[src/rtl/parking_code_entry_if.sv]
// Keypad bundle between the button front-end and the code entry block.
// The master side drives the raw buttons; the slave side returns the
// assembled code and the status signals.
interface parking_code_entry_if;
  logic       btn_zero;
  logic       btn_one;
  logic       btn_enter;
  logic       btn_clear;
  logic [3:0] code_out;
  logic       code_valid;
  logic [2:0] digit_count;
  logic       entry_error;

  modport master (
    output btn_zero, btn_one, btn_enter, btn_clear,
    input  code_out, code_valid, digit_count, entry_error
  );

  modport slave (
    input  btn_zero, btn_one, btn_enter, btn_clear,
    output code_out, code_valid, digit_count, entry_error
  );
endinterface

[src/rtl/parking_code_entry.sv]
// Keypad front-end for the parking gate controller.
// Four raw buttons are synchronized and debounced, press edges are
// prioritised (clear > enter > one > zero), and a 4-bit code is assembled
// MSB-first. A completed code is shown on code_out for a fixed hold window;
// code_out reads 0000 otherwise so a partial code never reaches the gate.
module parking_code_entry #(
  parameter logic [15:0] DEBOUNCE_CYCLES = 16'd16,
  parameter logic [15:0] KEY_TIMEOUT     = 16'd10000,
  parameter logic [15:0] HOLD_CYCLES     = 16'd8
) (
  input  logic                  clock,
  input  logic                  reset,
  parking_code_entry_if.slave   kp
);

  // Terminal counts; a zero parameter is treated as one so nothing underflows.
  localparam logic [15:0] DEB_LAST  = (DEBOUNCE_CYCLES == 16'd0) ? 16'd0 : DEBOUNCE_CYCLES - 16'd1;
  localparam logic [15:0] TMO_LAST  = (KEY_TIMEOUT     == 16'd0) ? 16'd0 : KEY_TIMEOUT - 16'd1;
  localparam logic [15:0] HOLD_LAST = (HOLD_CYCLES     == 16'd0) ? 16'd0 : HOLD_CYCLES - 16'd1;
  localparam logic [15:0] CNT_MAX   = 16'hFFFF;

  // Button index: 0 = zero, 1 = one, 2 = enter, 3 = clear.
  localparam int unsigned NBTN = 4;

  typedef enum logic [1:0] {
    ST_IDLE    = 2'd0,
    ST_COLLECT = 2'd1,
    ST_PRESENT = 2'd2
  } state_e;

  // Button conditioning state.
  logic [3:0]  raw_s;
  logic [3:0]  sync1_q, sync1_d;
  logic [3:0]  sync2_q, sync2_d;
  logic [3:0]  level_q, level_d;
  logic [15:0] stab_q [NBTN];
  logic [15:0] stab_d [NBTN];
  logic [3:0]  press_s;

  // Entry state.
  state_e      state_q, state_d;
  logic [3:0]  shift_q, shift_d;
  logic [2:0]  count_q, count_d;
  logic [15:0] timer_q, timer_d;
  logic [15:0] hold_q,  hold_d;
  logic [3:0]  code_q,  code_d;
  logic        valid_q, valid_d;
  logic        err_q,   err_d;

  // Prioritised events.
  logic ev_clear_s;
  logic ev_enter_s;
  logic ev_one_s;
  logic ev_zero_s;
  logic ev_digit_s;

  assign raw_s = {kp.btn_clear, kp.btn_enter, kp.btn_one, kp.btn_zero};

  // Synchronizer chain, stability counters and debounced levels.
  always_comb begin
    sync1_d = raw_s;
    sync2_d = sync1_q;
    level_d = level_q;
    press_s = 4'b0000;
    for (int i = 0; i < NBTN; i++) begin
      stab_d[i] = 16'd0;
      if (sync2_q[i] != level_q[i]) begin
        if (stab_q[i] >= DEB_LAST) begin
          // Stable long enough: adopt the new level; a rising level is a press.
          level_d[i] = sync2_q[i];
          press_s[i] = sync2_q[i];
          stab_d[i]  = 16'd0;
        end else begin
          stab_d[i] = stab_q[i] + 16'd1;
        end
      end else begin
        stab_d[i] = 16'd0;
      end
    end
  end

  // Conditioning registers.
  always_ff @(posedge clock or posedge reset) begin
    if (reset) begin
      sync1_q <= 4'b0000;
      sync2_q <= 4'b0000;
      level_q <= 4'b0000;
      for (int i = 0; i < NBTN; i++) begin
        stab_q[i] <= 16'd0;
      end
    end else begin
      sync1_q <= sync1_d;
      sync2_q <= sync2_d;
      level_q <= level_d;
      for (int i = 0; i < NBTN; i++) begin
        stab_q[i] <= stab_d[i];
      end
    end
  end

  // Same-cycle presses: only the highest-priority event survives.
  always_comb begin
    ev_clear_s = press_s[3];
    ev_enter_s = press_s[2] & ~press_s[3];
    ev_one_s   = press_s[1] & ~press_s[2] & ~press_s[3];
    ev_zero_s  = press_s[0] & ~press_s[1] & ~press_s[2] & ~press_s[3];
    ev_digit_s = ev_one_s | ev_zero_s;
  end

  // Entry FSM: next state, shift register, timers and registered outputs.
  always_comb begin
    state_d = state_q;
    shift_d = shift_q;
    count_d = count_q;
    timer_d = timer_q;
    hold_d  = hold_q;
    code_d  = code_q;
    valid_d = valid_q;
    err_d   = 1'b0;

    case (state_q)
      ST_IDLE: begin
        code_d  = 4'b0000;
        valid_d = 1'b0;
        if (ev_digit_s) begin
          shift_d = {shift_q[2:0], ev_one_s};
          count_d = 3'd1;
          timer_d = 16'd0;
          state_d = ST_COLLECT;
        end else if (ev_enter_s) begin
          err_d = 1'b1;
        end else begin
          // Clear or no event: nothing to do while idle.
          state_d = ST_IDLE;
        end
      end

      ST_COLLECT: begin
        if (ev_clear_s) begin
          state_d = ST_IDLE;
          shift_d = 4'b0000;
          count_d = 3'd0;
        end else if (ev_enter_s) begin
          if (count_q == 3'd4) begin
            state_d = ST_PRESENT;
            code_d  = shift_q;
            valid_d = 1'b1;
            hold_d  = 16'd0;
          end else begin
            err_d   = 1'b1;
            state_d = ST_IDLE;
            shift_d = 4'b0000;
            count_d = 3'd0;
          end
        end else if (ev_digit_s) begin
          timer_d = 16'd0;
          if (count_q < 3'd4) begin
            shift_d = {shift_q[2:0], ev_one_s};
            count_d = count_q + 3'd1;
          end else begin
            // Code already full: reject the extra digit but keep what was typed.
            err_d = 1'b1;
          end
        end else if (timer_q >= TMO_LAST) begin
          // Entry abandoned silently.
          state_d = ST_IDLE;
          shift_d = 4'b0000;
          count_d = 3'd0;
        end else if (timer_q != CNT_MAX) begin
          timer_d = timer_q + 16'd1;
        end else begin
          timer_d = timer_q;
        end
      end

      ST_PRESENT: begin
        // Digits and enter are ignored here; only clear or expiry end the window.
        if (ev_clear_s || (hold_q >= HOLD_LAST)) begin
          state_d = ST_IDLE;
          code_d  = 4'b0000;
          valid_d = 1'b0;
          count_d = 3'd0;
          shift_d = 4'b0000;
        end else if (hold_q != CNT_MAX) begin
          hold_d = hold_q + 16'd1;
        end else begin
          hold_d = hold_q;
        end
      end

      default: begin
        state_d = ST_IDLE;
        shift_d = 4'b0000;
        count_d = 3'd0;
        timer_d = 16'd0;
        hold_d  = 16'd0;
        code_d  = 4'b0000;
        valid_d = 1'b0;
      end
    endcase
  end

  // Entry FSM registers.
  always_ff @(posedge clock or posedge reset) begin
    if (reset) begin
      state_q <= ST_IDLE;
      shift_q <= 4'b0000;
      count_q <= 3'd0;
      timer_q <= 16'd0;
      hold_q  <= 16'd0;
      code_q  <= 4'b0000;
      valid_q <= 1'b0;
      err_q   <= 1'b0;
    end else begin
      state_q <= state_d;
      shift_q <= shift_d;
      count_q <= count_d;
      timer_q <= timer_d;
      hold_q  <= hold_d;
      code_q  <= code_d;
      valid_q <= valid_d;
      err_q   <= err_d;
    end
  end

  assign kp.code_out    = code_q;
  assign kp.code_valid  = valid_q;
  assign kp.digit_count = count_q;
  assign kp.entry_error = err_q;

endmodule

[src/flat_wrapper.sv]
// flat-port wrapper written by rule: the top's interface ports become plain ports
module parking_code_entry_flat 
#(
  parameter logic [15:0] DEBOUNCE_CYCLES = 16'd16,
  parameter logic [15:0] KEY_TIMEOUT     = 16'd10000,
  parameter logic [15:0] HOLD_CYCLES     = 16'd8
)
  (clock, reset, kp_btn_zero, kp_btn_one, kp_btn_enter, kp_btn_clear, kp_code_out, kp_code_valid, kp_digit_count, kp_entry_error);
  parking_code_entry_if kp_i ();
  input  logic clock;
  input  logic reset;
  input wire logic [$bits(kp_i.btn_zero)-1:0] kp_btn_zero;
  input wire logic [$bits(kp_i.btn_one)-1:0] kp_btn_one;
  input wire logic [$bits(kp_i.btn_enter)-1:0] kp_btn_enter;
  input wire logic [$bits(kp_i.btn_clear)-1:0] kp_btn_clear;
  output wire logic [$bits(kp_i.code_out)-1:0] kp_code_out;
  output wire logic [$bits(kp_i.code_valid)-1:0] kp_code_valid;
  output wire logic [$bits(kp_i.digit_count)-1:0] kp_digit_count;
  output wire logic [$bits(kp_i.entry_error)-1:0] kp_entry_error;
  assign kp_i.btn_zero = kp_btn_zero;
  assign kp_i.btn_one = kp_btn_one;
  assign kp_i.btn_enter = kp_btn_enter;
  assign kp_i.btn_clear = kp_btn_clear;
  assign kp_code_out = kp_i.code_out;
  assign kp_code_valid = kp_i.code_valid;
  assign kp_digit_count = kp_i.digit_count;
  assign kp_entry_error = kp_i.entry_error;
  parking_code_entry #(.DEBOUNCE_CYCLES(DEBOUNCE_CYCLES), .KEY_TIMEOUT(KEY_TIMEOUT), .HOLD_CYCLES(HOLD_CYCLES)) u_core (.clock(clock), .reset(reset), .kp(kp_i));
endmodule
[config.mk]
export PLATFORM = asap7
export DESIGN_NAME = parking_code_entry_flat
export DESIGN_NICKNAME = d
export VERILOG_FILES = /design/src/rtl/parking_code_entry_if.sv /design/src/rtl/parking_code_entry.sv /design/src/flat_wrapper.sv
export SDC_FILE = /design/constraint.sdc
export NUM_CORES = 1
export LEC_CHECK = 0
export BUFFER_PORTS_ARGS = -buffer_cell BUFx2_ASAP7_75t_R
export CORE_AREA = 3 3 16.6 16.8
export CORNER = WC
export DETAILED_ROUTE_END_ITERATION = 12
export DIE_AREA = 0 0 19.6 19.8
export GPL_TIMING_DRIVEN = 0
export PLACE_DENSITY_LB_ADDON = 0.1
export SETUP_SLACK_MARGIN = 15.0
export SKIP_LAST_GASP = 1
export SLEW_MARGIN = 20
export SYNTH_ARGS = -nofsm -noshare
export SYNTH_HDL_FRONTEND = slang
export SYNTH_SLANG_ARGS = --single-unit
[constraint.sdc]
# times in ps, capacitances in fF
create_clock -name clock -period 1319 [get_ports clock]
set_input_delay 329.75 -clock clock [delete_from_list [all_inputs] [get_ports clock]]
set_output_delay 329.75 -clock clock [all_outputs]
set_load 1 [all_outputs]
==> results of run 1 <==
-- placed cells by master (no fill, tap or decap), types with 2 or more instances in the layout --
cell / count
AND4x1: 8
OR2x2: 5
INVx4: 3
AND5x1: 2
OR3x1: 16
BUFx16f: 2
BUFx2: 21
NOR3x1: 4
BUFx3: 6
INVx1: 32
DFFASRHQNx1: 75
OAI22x1: 4
OA21x2: 9
BUFx4: 9
OR5x1: 3
AND2x2: 15
XOR2x2: 9
OA31x2: 2
NOR2x1: 13
AOI21x1: 12
OAI21x1: 18
AO21x1: 11
OA33x2: 2
NAND2x1: 16
TIEHIx1: 75
AND3x1: 17
BUFx6f: 2
OR4x1: 12
OA211x2: 12
BUFx8: 4
AO32x1: 3
-- worst max-delay path: cells and delay by family (launching register included) --
kind | cells | cell delay (ps)
DFF | 1 | 123
buffers and inverters | 2 | 83
-- worst paths after layout --
kind / depth (start not counted) / endpoint / startpoint / slack, ps
max: 2 / kp_digit_count[0] / u_core.kp.digit_count[0] / 690
min: 1 / u_core.sync2_q[1] / u_core.sync1_q[1] / 67
max reg2reg: 9 / u_core.timer_q[1] / u_core.stab_q[32] / 701
min reg2reg: 1 / u_core.sync2_q[1] / u_core.sync1_q[1] / 67
max in group asynchronous: 3 / u_core.hold_q[7] / reset / 975
min in group asynchronous: 2 / u_core.stab_q[0] / reset / 249
-- stage by stage --
stage | setup slack [ps] | hold slack (ps) | std cells
3_5_place_dp | 710.0 | 67.93 | 514
3_3_place_gp | 486.0 | 68.09 | 512
2_1_floorplan | 644.8 | 67.23 | 398
6_report | 690.2 | 67.16 | 530
4_1_cts | 684.6 | 67.36 | 530
5_1_grt | 671.8 | 68.52 | 530
-- final cells by class --
cell class                 instances  area (um^2)
timing repair buffer              16        1.662
clock buffer                      14        1.823
tap                              100        2.916
buffer                            16        1.589
tie                               75        3.281
sequential                        75        28.43
inverter                          33        1.487
fill                             884        120.3
clock inverter                     2       0.1750
multi-input combinational        199        21.30
-- state kept, by name, summed over array words and instances, names as in the netlist --
| name | cells |
|---|---|
| u_core.kp.entry_error | 1 |
| u_core.kp.code_valid | 1 |
| u_core.hold_q | 16 |
| u_core.timer_q | 16 |
| u_core.kp.code_out | 4 |
| u_core.sync2_q | 4 |
| u_core.shift_q | 4 |
| u_core.kp.digit_count | 3 |
| u_core.level_q | 4 |
| u_core.state_q | 2 |
| u_core.sync1_q | 4 |
| u_core.stab_q | 16 |
-- report_power, final --
part | internal, mW | total, mW | switching, mW | leakage [nW]
clock network | 0.0206 | 0.0389 | 0.0183 | 35.1
logic | 0.00238 | 0.00607 | 0.00321 | 485
registers | 0.0324 | 0.0340 | 0.00146 | 143
total | 0.0554 | 0.0790 | 0.0229 | 663
-- routing by layer --
metal	up-vias	part of all wire [%]	wire length, um
M7	-	0	0
M6	0	0	0
M5	0	2.7	25
M4	21	4.9	46
M3	87	45	424
M2	1933	47	439
M1	1257	-	-
-- cells by family after synthesis --
family | synth area share (%)
buffers and inverters | 5.743
AOI/OAI and AO/OA | 17.34
xor gates and xnor gates | 3.037
other | 0.08283
DFF | 53.84
and+or+nand+nor | 19.96
==> summary.txt, run 1 <==
Critical path
  – Crit-path cells: INVx1, BUFx2
  – Worst path required time: ~1000 ps
  – Critical path capture point type: primary output
  – Crit-path max FO: 5
  – Slowest CP cell: DFFASRHQNx1
  – Slowest stage delay, CP: 123 ps
  – Critical path arrival: 299 ps
  – Startpoint types: register
  – Critical setup path kind: reg2out

Synthesis
  – Ys async rst share: 100.0%
  – Yosys cell types: 34
  – Syn Inst Count: around 320
  – Top post-synthesis cells by count: 75 x DFFASRHQNx1, 33 x INVx1, 18 x OAI21x1
  – Predominant post-synthesis flop cell: DFFASRHQNx1
  – Most frequent cell after synthesis: DFFASRHQNx1
  – Post-synthesis area per instance: 0.1630 um^2
  – Share of the synthesized area in the top cell type: a little over half
  – Area leader, netlist: DFFASRHQNx1
  – Synth Cell Area: between 50 and 60 um^2
  – Post-synthesis sequential area ratio: 53.84%
  – Synth top area cells: DFFASRHQNx1 54%, OAI21x1 4.0%, AND3x1 2.8%, INVx1 2.7%, XOR2x2 2.7%
  – YS warnings: 1
  – #FFs+latches synth: 75

Global routing
  – Largest net degree at the start of global routing: 31
  – Grt total ovfl: 0
  – GRT Total Usage: about 3.1%
  – Global-route wire length before repair: ~1500 um
  – M2 Track Usage GR: roughly 7.5%
  – M4 Use GR: 1.006%
  – Vias in the first global route: between 3,000 and 4,000
  – Gr busiest metal: M2
  – GR M3 Demand/Resource: approximately 5.4%

Final layout
  – P&R area growth vs syn: 18.66%
  – Final net count: around 430
  – Share of cells above drive strength 1: approximately a quarter
  – Final instance area: 62.66 um^2
  – Post-layout util: between 30 and 40%
  – N_diodes: 0

Routing
  – Violation count after the first detailed-route iteration: 99
  – Final wirelength: about 940 um
  – Initial DRT Pass Iterations: 3
  – Vias/cell: 6.223
  – Wire length per cell: about 1.8 um
  – Post-route ant nets: 0
  – Routed vias: roughly 3,300
  – Drt drc: 0

Timing
  – Minimum clock period: about 630 ps
  – Clk_skew: between 6 and 7 ps
  – Setup repair after global routing missed its margin: false
  – # setup viols final: 0
  – Fin crit share: a little under half
  – Pins Over Slew Limit: 0
  – Fmax: between 1.5 and 2 GHz
  – Max transition margin: a little over half
  – Final Hold Vio Count: 0
  – Setup TNS: 0 ps
  – Slew @ Worst Pin: around 150 ps

Pwr
  – Lkg Pwr: about 660 nW
  – Power, Total: roughly 80 uW
  – Peak supply drop: about 0.38 mV
  – PwrDens: approximately 1300 nW/um^2

Clocking
  – Post_cts resized: 0
  – Worst skew pair latency: between 90 and 100 ps
  – CTS Buffer Depth: 2
  – Post-CTS Setup Bufs: 0
  – Clk sinks: 75
  – TritonCTS clock tree: built
  – CTS Root Cell: BUFx4
  – Hold buffers post-CTS: 0
  – CTS buffer count: 9
  – Clock transition at path regs: roughly 35 ps
  – H-tree levels: 3

Die
  – Die H: 19.80 um
  – I/O pin count: 15
  – Core area: between 150 and 200 um^2
  – Die area: around 390 um^2
  – Die W: about 20 um
  – Num rows: 50
  – Initial Util: 28.86%

Worst hold path
  – Min-delay worst type: reg2reg

Place
  – Buffers on Ports: 14
  – Placement Cell Area: roughly 61 um^2
  – Routability cong.: slightly above 0.5
  – DP HPWL: 671.4 um

Flow run
  – Maxcap violations: 0

Run status
  – Run status: complete, no violations
Power figures use the tool's default switching activity.
==> run 2: changes to the inputs <==
ABC_AREA = 1   (was default)
CORE_AREA = 3 3 17.6 17.8   (was 3 3 16.6 16.8)
DIE_AREA = 0 0 20.6 20.8   (was 0 0 19.6 19.8)
clock period = 500 ps   (was 1319 ps; I/O delays follow)
==> summary.txt, run 2 <==
Routing
  – M2 Wirelength: between 400 and 500 um
  – WL M4: about 60 um
  – M3 wire len: 474 um
  – Vias/cell: between 5 and 6
  – Routed vias: 3,603
  – Post-route ant nets: 0
  – Wire length per cell: around 1.6 um
  – Highest routed metal layer: M5
  – Final wirelength: slightly above 1000 um
  – Initial DRT Pass Iterations: 3
  – Violation count after the first detailed-route iteration: 77
  – Drt drc: 0

Synthesis
  – #FFs+latches synth: 75
  – Post-synthesis area per instance: around 0.15 um^2
  – Yosys cell types: 32
  – Area leader, netlist: DFFASRHQNx1
  – Share of the synthesized area in the top cell type: between 40% and 50%
  – Ys async rst share: 100.0%
  – Post-synthesis sequential area ratio: between 40% and 50%
  – Top post-synthesis cells by count: 75 x DFFASRHQNx1, 65 x INVx1, 52 x NAND2x1
  – Synth Cell Area: a little over 60 um^2
  – Syn Inst Count: just over 400
  – Predominant post-synthesis flop cell: DFFASRHQNx1
  – Most frequent cell after synthesis: DFFASRHQNx1
  – YS warnings: 1
  – Synth top area cells: DFFASRHQNx1 47%, NAND2x1 7.5%, OAI21x1 7.3%, NOR2x1 6.2%, INVx1 4.7%

Clocking
  – TritonCTS clock tree: built
  – CTS buffer count: 9
  – H-tree levels: 3
  – Clock transition at path regs: roughly 37 ps
  – CTS Buffer Depth: 2
  – CTS Root Cell: BUFx4
  – Worst skew pair latency: 94 ps
  – Clk sinks: 75
  – Hold buffers post-CTS: 0

Final layout
  – Non-Filler Instances: roughly 650
  – Post-layout util: between 30% and 40%
  – P&R area growth vs syn: 19.95%
  – Final net count: roughly 540
  – Share of cells above drive strength 1: around a quarter
  – N_diodes: 0
  – Top Registers: u_core.hold_q x16, u_core.stab_q x16, u_core.timer_q x16
  – Commonest non-fill, non-tap cells in the layout: 75 x DFFASRHQNx1, 75 x TIEHIx1, 64 x INVx1

Pwr
  – Power, Total: between 200 and 250 uW
  – Peak supply drop: 1.120 mV
  – PwrDens: between 2000 and 3000 nW/um^2
  – Switching power: between 60 and 70 uW
  – Reg power frac: a little over two fifths
  – Part of the power in combinational logic: roughly a tenth
  – Lkg Pwr: just under 800 nW
  – Switching fraction of total power: between 30% and 40%
  – Pint: 136.1 uW
  – Clock share of power: 47.2%

Place
  – Setup WS pre-CTS: between 2 and 3 ps
  – Placed insts: 607
  – Buffers on Ports: 14
  – DP HPWL: between 700 and 800 um
  – Routability cong.: between 0.5 and 0.6

Timing
  – Minimum clock period: about 460 ps
  – Pins Over Slew Limit: 0
  – Setup repair after global routing missed its margin: false
  – Final Hold Vio Count: 0
  – Setup TNS: 0 ps
  – Clk_skew: between 7 and 8 ps
  – # setup viols final: 0
  – Fin worst setup slack: 37.68 ps
  – Fin crit share: between 90% and 100%
  – Slew @ Worst Pin: 116.7 ps
  – Max transition margin: between 60% and 70%
  – Fmax: between 2 and 2.5 GHz

Global routing
  – GRT Total Usage: 2.975%
  – Grt total ovfl: 0
  – Global-route wire length before repair: ~1700 um
  – Largest net degree at the start of global routing: 32
  – Vias in the first global route: ~3,400

Run status
  – Run status: complete, no violations

Die
  – Num rows: 53
  – Core area: 207.9 um^2
  – Die area: ~430 um^2
  – Die H: about 21 um
  – I/O pin count: 15
  – Die W: 20.60 um
  – Initial Util: ~29%

Critical path
  – Crit-path max FO: 10
  – Critical path arrival: 526 ps
  – Worst path required time: roughly 560 ps
  – Startpoint types: register
  – Critical setup path kind: reg2reg
  – Critical path capture point type: register

Flow run
  – Maxcap violations: 0

Worst hold path
  – Min-delay worst type: in2reg
## run 2: worst paths after layout
path,from,end,slack [ps],cells past startpoint
worst max-delay path,u_core.timer_q[0],u_core.timer_q[1],38,9
worst min-delay path,kp_btn_zero,u_core.sync1_q[0],28,1
worst min register to register,u_core.sync1_q[1],u_core.sync2_q[1],68,1
max in group asynchronous,reset,u_core.sync2_q[1],338,4
worst max register to register,u_core.timer_q[0],u_core.timer_q[1],38,9
min in group asynchronous,reset,u_core.timer_q[8],40,2
## run 2: power by group through the flow
stage | sequential (mW) | clock [mW] | combinational, mW
finish | 0.0872 | 0.0945 | 0.0187
CTS | 0.0874 | 0.0971 | 0.0174
global route | 0.0873 | 0.101 | 0.0201
floorplan | 0.0899 | 0 | 0.0128
detailed placement | 0.0902 | 0 | 0.0165
global placement | 0.0902 | 0 | 0.0147
## run 2: what timing repair did
action / CTS / global route
resized for setup: 1 / 2
setup endpoints to repair: 32 / 33
setup buffers: 9 / 16
pin swaps: 4 / 5
## run 2: logic make-up (layout without fill, tap and decap cells)
group,after synthesis,count (layout),synth area share [%]
AOI/OAI and AO/OA,76,76,14.32
and+or+nand+nor,167,167,28.26
xor gates and xnor gates,14,14,3.720
DFF,75,75,47.10
other,1,75,0.07246
buffers and inverters,77,134,6.522
## run 2: stage by stage
stage | cell area, um^2 | hold slack, ps
final | 72.40 | 27.51
after CTS | 71.05 | 21.73
after floorplan | 63.60 | 67.23
after detailed placement | 68.57 | 69.00
after global routing | 72.40 | 16.87
after global placement | 67.71 | 67.47
## run 2: area by class of cell
class,instances,area [um^2]
buffer,4,0.6269
clock buffer,12,1.473
clock inverter,3,0.2479
fill,1038,135.5
inverter,73,3.426
multi-input combinational,257,28.01
sequential,75,28.43
tap,106,3.091
tie,75,3.281
timing repair buffer,42,3.820
## run 2: layer usage
metal  GRT usage [%]  up-vias
M1                 -     1447
M2             6.589     2070
M3             5.614       67
M4             1.298       19
M5             1.026        0
M6                 0        0
M7                 0        -
## run 2: critical path: stages, from the launching register on
cell and delay, ps:
DFFASRHQNx1 108, NOR2x1 48, NAND2x1 50, AOI21x1 28, OAI21x1 33, NAND2x1 34
NAND2x2 39, NAND2x2 26, BUFx6f 41, OAI21x1 23
==> run 3: changes to the inputs <==
CTS_BUF_LIST = BUFx16f_ASAP7_75t_R   (was default)
MAX_ROUTING_LAYER = M5   (was default)
RECOVER_POWER = 25   (was default)
==> summary.txt, run 3 (synthesized netlist as in run 2, its figures left out) <==
Run status
  – Run status: complete, no violations

Critical path
  – Crit-path max FO: 10
  – R2R Setup Slk: ~39 ps
  – Critical setup path kind: reg2reg
  – Critical path capture point type: register
  – Startpoint types: register
  – FF-to-FF Start: u_core.stab_q[0]
  – Worst path required time: between 500 and 600 ps
  – R2r endpoint: u_core.hold_q[4]
  – Critical path arrival: between 400 and 500 ps
  – R2R depth: 9

Final layout
  – N_diodes: 0
  – Share of cells above drive strength 1: between 20% and 30%
  – Non-Filler Instances: approximately 650
  – FF/Latch Area: 28.43 um^2
  – Commonest non-fill, non-tap cells in the layout: 75 x DFFASRHQNx1, 75 x TIEHIx1, 65 x INVx1
  – Area of the multi-input gates: 28.07 um^2
  – FILL cells: about 1,000
  – Final net count: 542
  – Post-layout util: ~35%
  – Top Registers: u_core.hold_q x16, u_core.stab_q x16, u_core.timer_q x16
  – P&R area growth vs syn: 21.76%

Timing
  – Fin crit share: between 90% and 100%
  – Clk_skew: about 5.5 ps
  – Fin Hold WS: between 60 and 70 ps
  – # setup viols final: 0
  – Final Hold Vio Count: 0
  – Fmax: between 2 and 2.5 GHz
  – Pins Over Slew Limit: 0
  – Setup repair after global routing missed its margin: false
  – Slew @ Worst Pin: about 220 ps
  – Minimum clock period: around 460 ps
  – Max transition margin: 31.58%

Pwr
  – Switching power: ~74 uW
  – Peak supply drop: 1.747 mV
  – Lkg Pwr: 819.0 nW
  – Reg power frac: 33.3%
  – Part of the power in combinational logic: 6.4%
  – Clock share of power: 60.3%
  – PwrDens: 3617 nW/um^2
  – Switching fraction of total power: between 20 and 30%
  – Pint: between 150 and 200 uW

Routing
  – Violation count after the first detailed-route iteration: 66
  – Drt drc: 0
  – Post-route ant nets: 0
  – Wire length per cell: about 1.6 um
  – Vias/cell: ~5.5
  – Routed vias: 3,562
  – Initial DRT Pass Iterations: 3
  – Final wirelength: about 1000 um

Die
  – Die H: about 21 um
  – Die W: slightly above 20 um
  – Initial Util: between 20 and 30%
  – Num rows: 53
  – Core area: about 210 um^2
  – Die area: approximately 430 um^2
  – I/O pin count: 15

Flow run
  – Maxcap violations: 0

Place
  – Buffers on Ports: 14
  – Placed insts: 607
  – DP HPWL: about 740 um
  – Routability cong.: between 0.5 and 0.6

Clocking
  – Worst skew pair latency: 67 ps
  – Clk sinks: 75
  – CTS Root Cell: BUFx16f
  – H-tree levels: 3
  – CTS buffer count: 9
  – Clock transition at path regs: between 15 and 20 ps
  – Hold buffers post-CTS: 0
  – TritonCTS clock tree: built
  – CTS Buffer Depth: 2

Global routing
  – Largest net degree at the start of global routing: 32
  – GRT Total Usage: just under 4%
  – Global-route wire length before repair: between 1500 and 2000 um
  – Grt total ovfl: 0
  – Vias in the first global route: around 3,500

Worst hold path
  – Hold depth: 1
  – Min-delay worst type: in2reg
  – Hold_sp: kp_btn_zero
  – Worst hold endpoint: u_core.sync1_q[0]
run 3: cell types whose count changed in the layout (fill, tap and decap cells not counted), moves of 2 or more:
cell     before  now
BUFx16f       1    9
BUFx8         2    0
BUFx4         9    0
INVx2         5    8
run 3: critical path: stages (launching register included):
cell and delay [ps]:
DFFASRHQNx1 110, NOR2x2 38, BUFx6f 35, NAND3x2 24, NAND2x2 37, INVx4 18, AO21x1 41, OAI21x1 37
BUFx6f 53, AND2x2 32
run 3: worst max-delay path by stage:
stage | to | start | slack [ps]
global placement | u_core.stab_q[34] | reset | -131
floorplan | u_core.hold_q[0] | reset | 31
finish | u_core.hold_q[4] | u_core.stab_q[0] | 39
global route | u_core.timer_q[13] | u_core.stab_q[0] | 20
CTS | u_core.shift_q[2] | u_core.stab_q[16] | 18
detailed placement | u_core.timer_q[13] | u_core.stab_q[32] | 3
run 3: final cells by class:
class / count / share of cell area [%]
multi-input combinational: 257 / 38.19
inverter: 73 / 4.602
tie: 75 / 4.463
clock inverter: 6 / 0.5753
tap: 106 / 4.206
sequential: 75 / 38.68
timing repair buffer: 41 / 4.503
buffer: 4 / 0.8530
clock buffer: 9 / 3.928
run 3: per-layer routing:
| metal | routed length [um] | GRT usage [%] | vias up |
|---|---|---|---|
| M7 | 0 | - | - |
| M3 | 472 | 5.593 | 62 |
| M4 | 62 | 1.271 | 20 |
| M6 | 0 | - | 0 |
| M2 | 443 | 6.621 | 2035 |
| M5 | 24 | 1.109 | 0 |
| M1 | - | - | 1445 |
run 3: what timing repair did:
item | CTS | global route
endpoints found under the setup margin | 32 | 33
setup buffers | 7 | 17
pin swaps | 4 | 6
gates resized for setup | 1 | 3
endpoints found under the hold margin | 0 | 0
run 3: metrics by stage:
stage | worst slack, ps | TNS, ps | cell area [um^2] | power (mW)
4_1_cts | 18.04 | 0 | 72.49 | 0.2691
5_1_grt | 20.32 | 0 | 73.50 | 0.2756
6_report | 39.01 | 0 | 73.50 | 0.2658
2_1_floorplan | 30.51 | 0 | 63.60 | 0.1027
3_5_place_dp | 2.511 | 0 | 68.57 | 0.1067
3_3_place_gp | -131.4 | -9698 | 67.71 | 0.1049
run 3: power by group through the flow:
stage	clock network (mW)	registers (mW)	logic (mW)
after floorplan	0	0.0899	0.0128
after global placement	0	0.0902	0.0147
after detailed placement	0	0.0902	0.0165
after CTS	0.164	0.0885	0.0171
after global routing	0.169	0.0886	0.0184
final	0.160	0.0884	0.0170
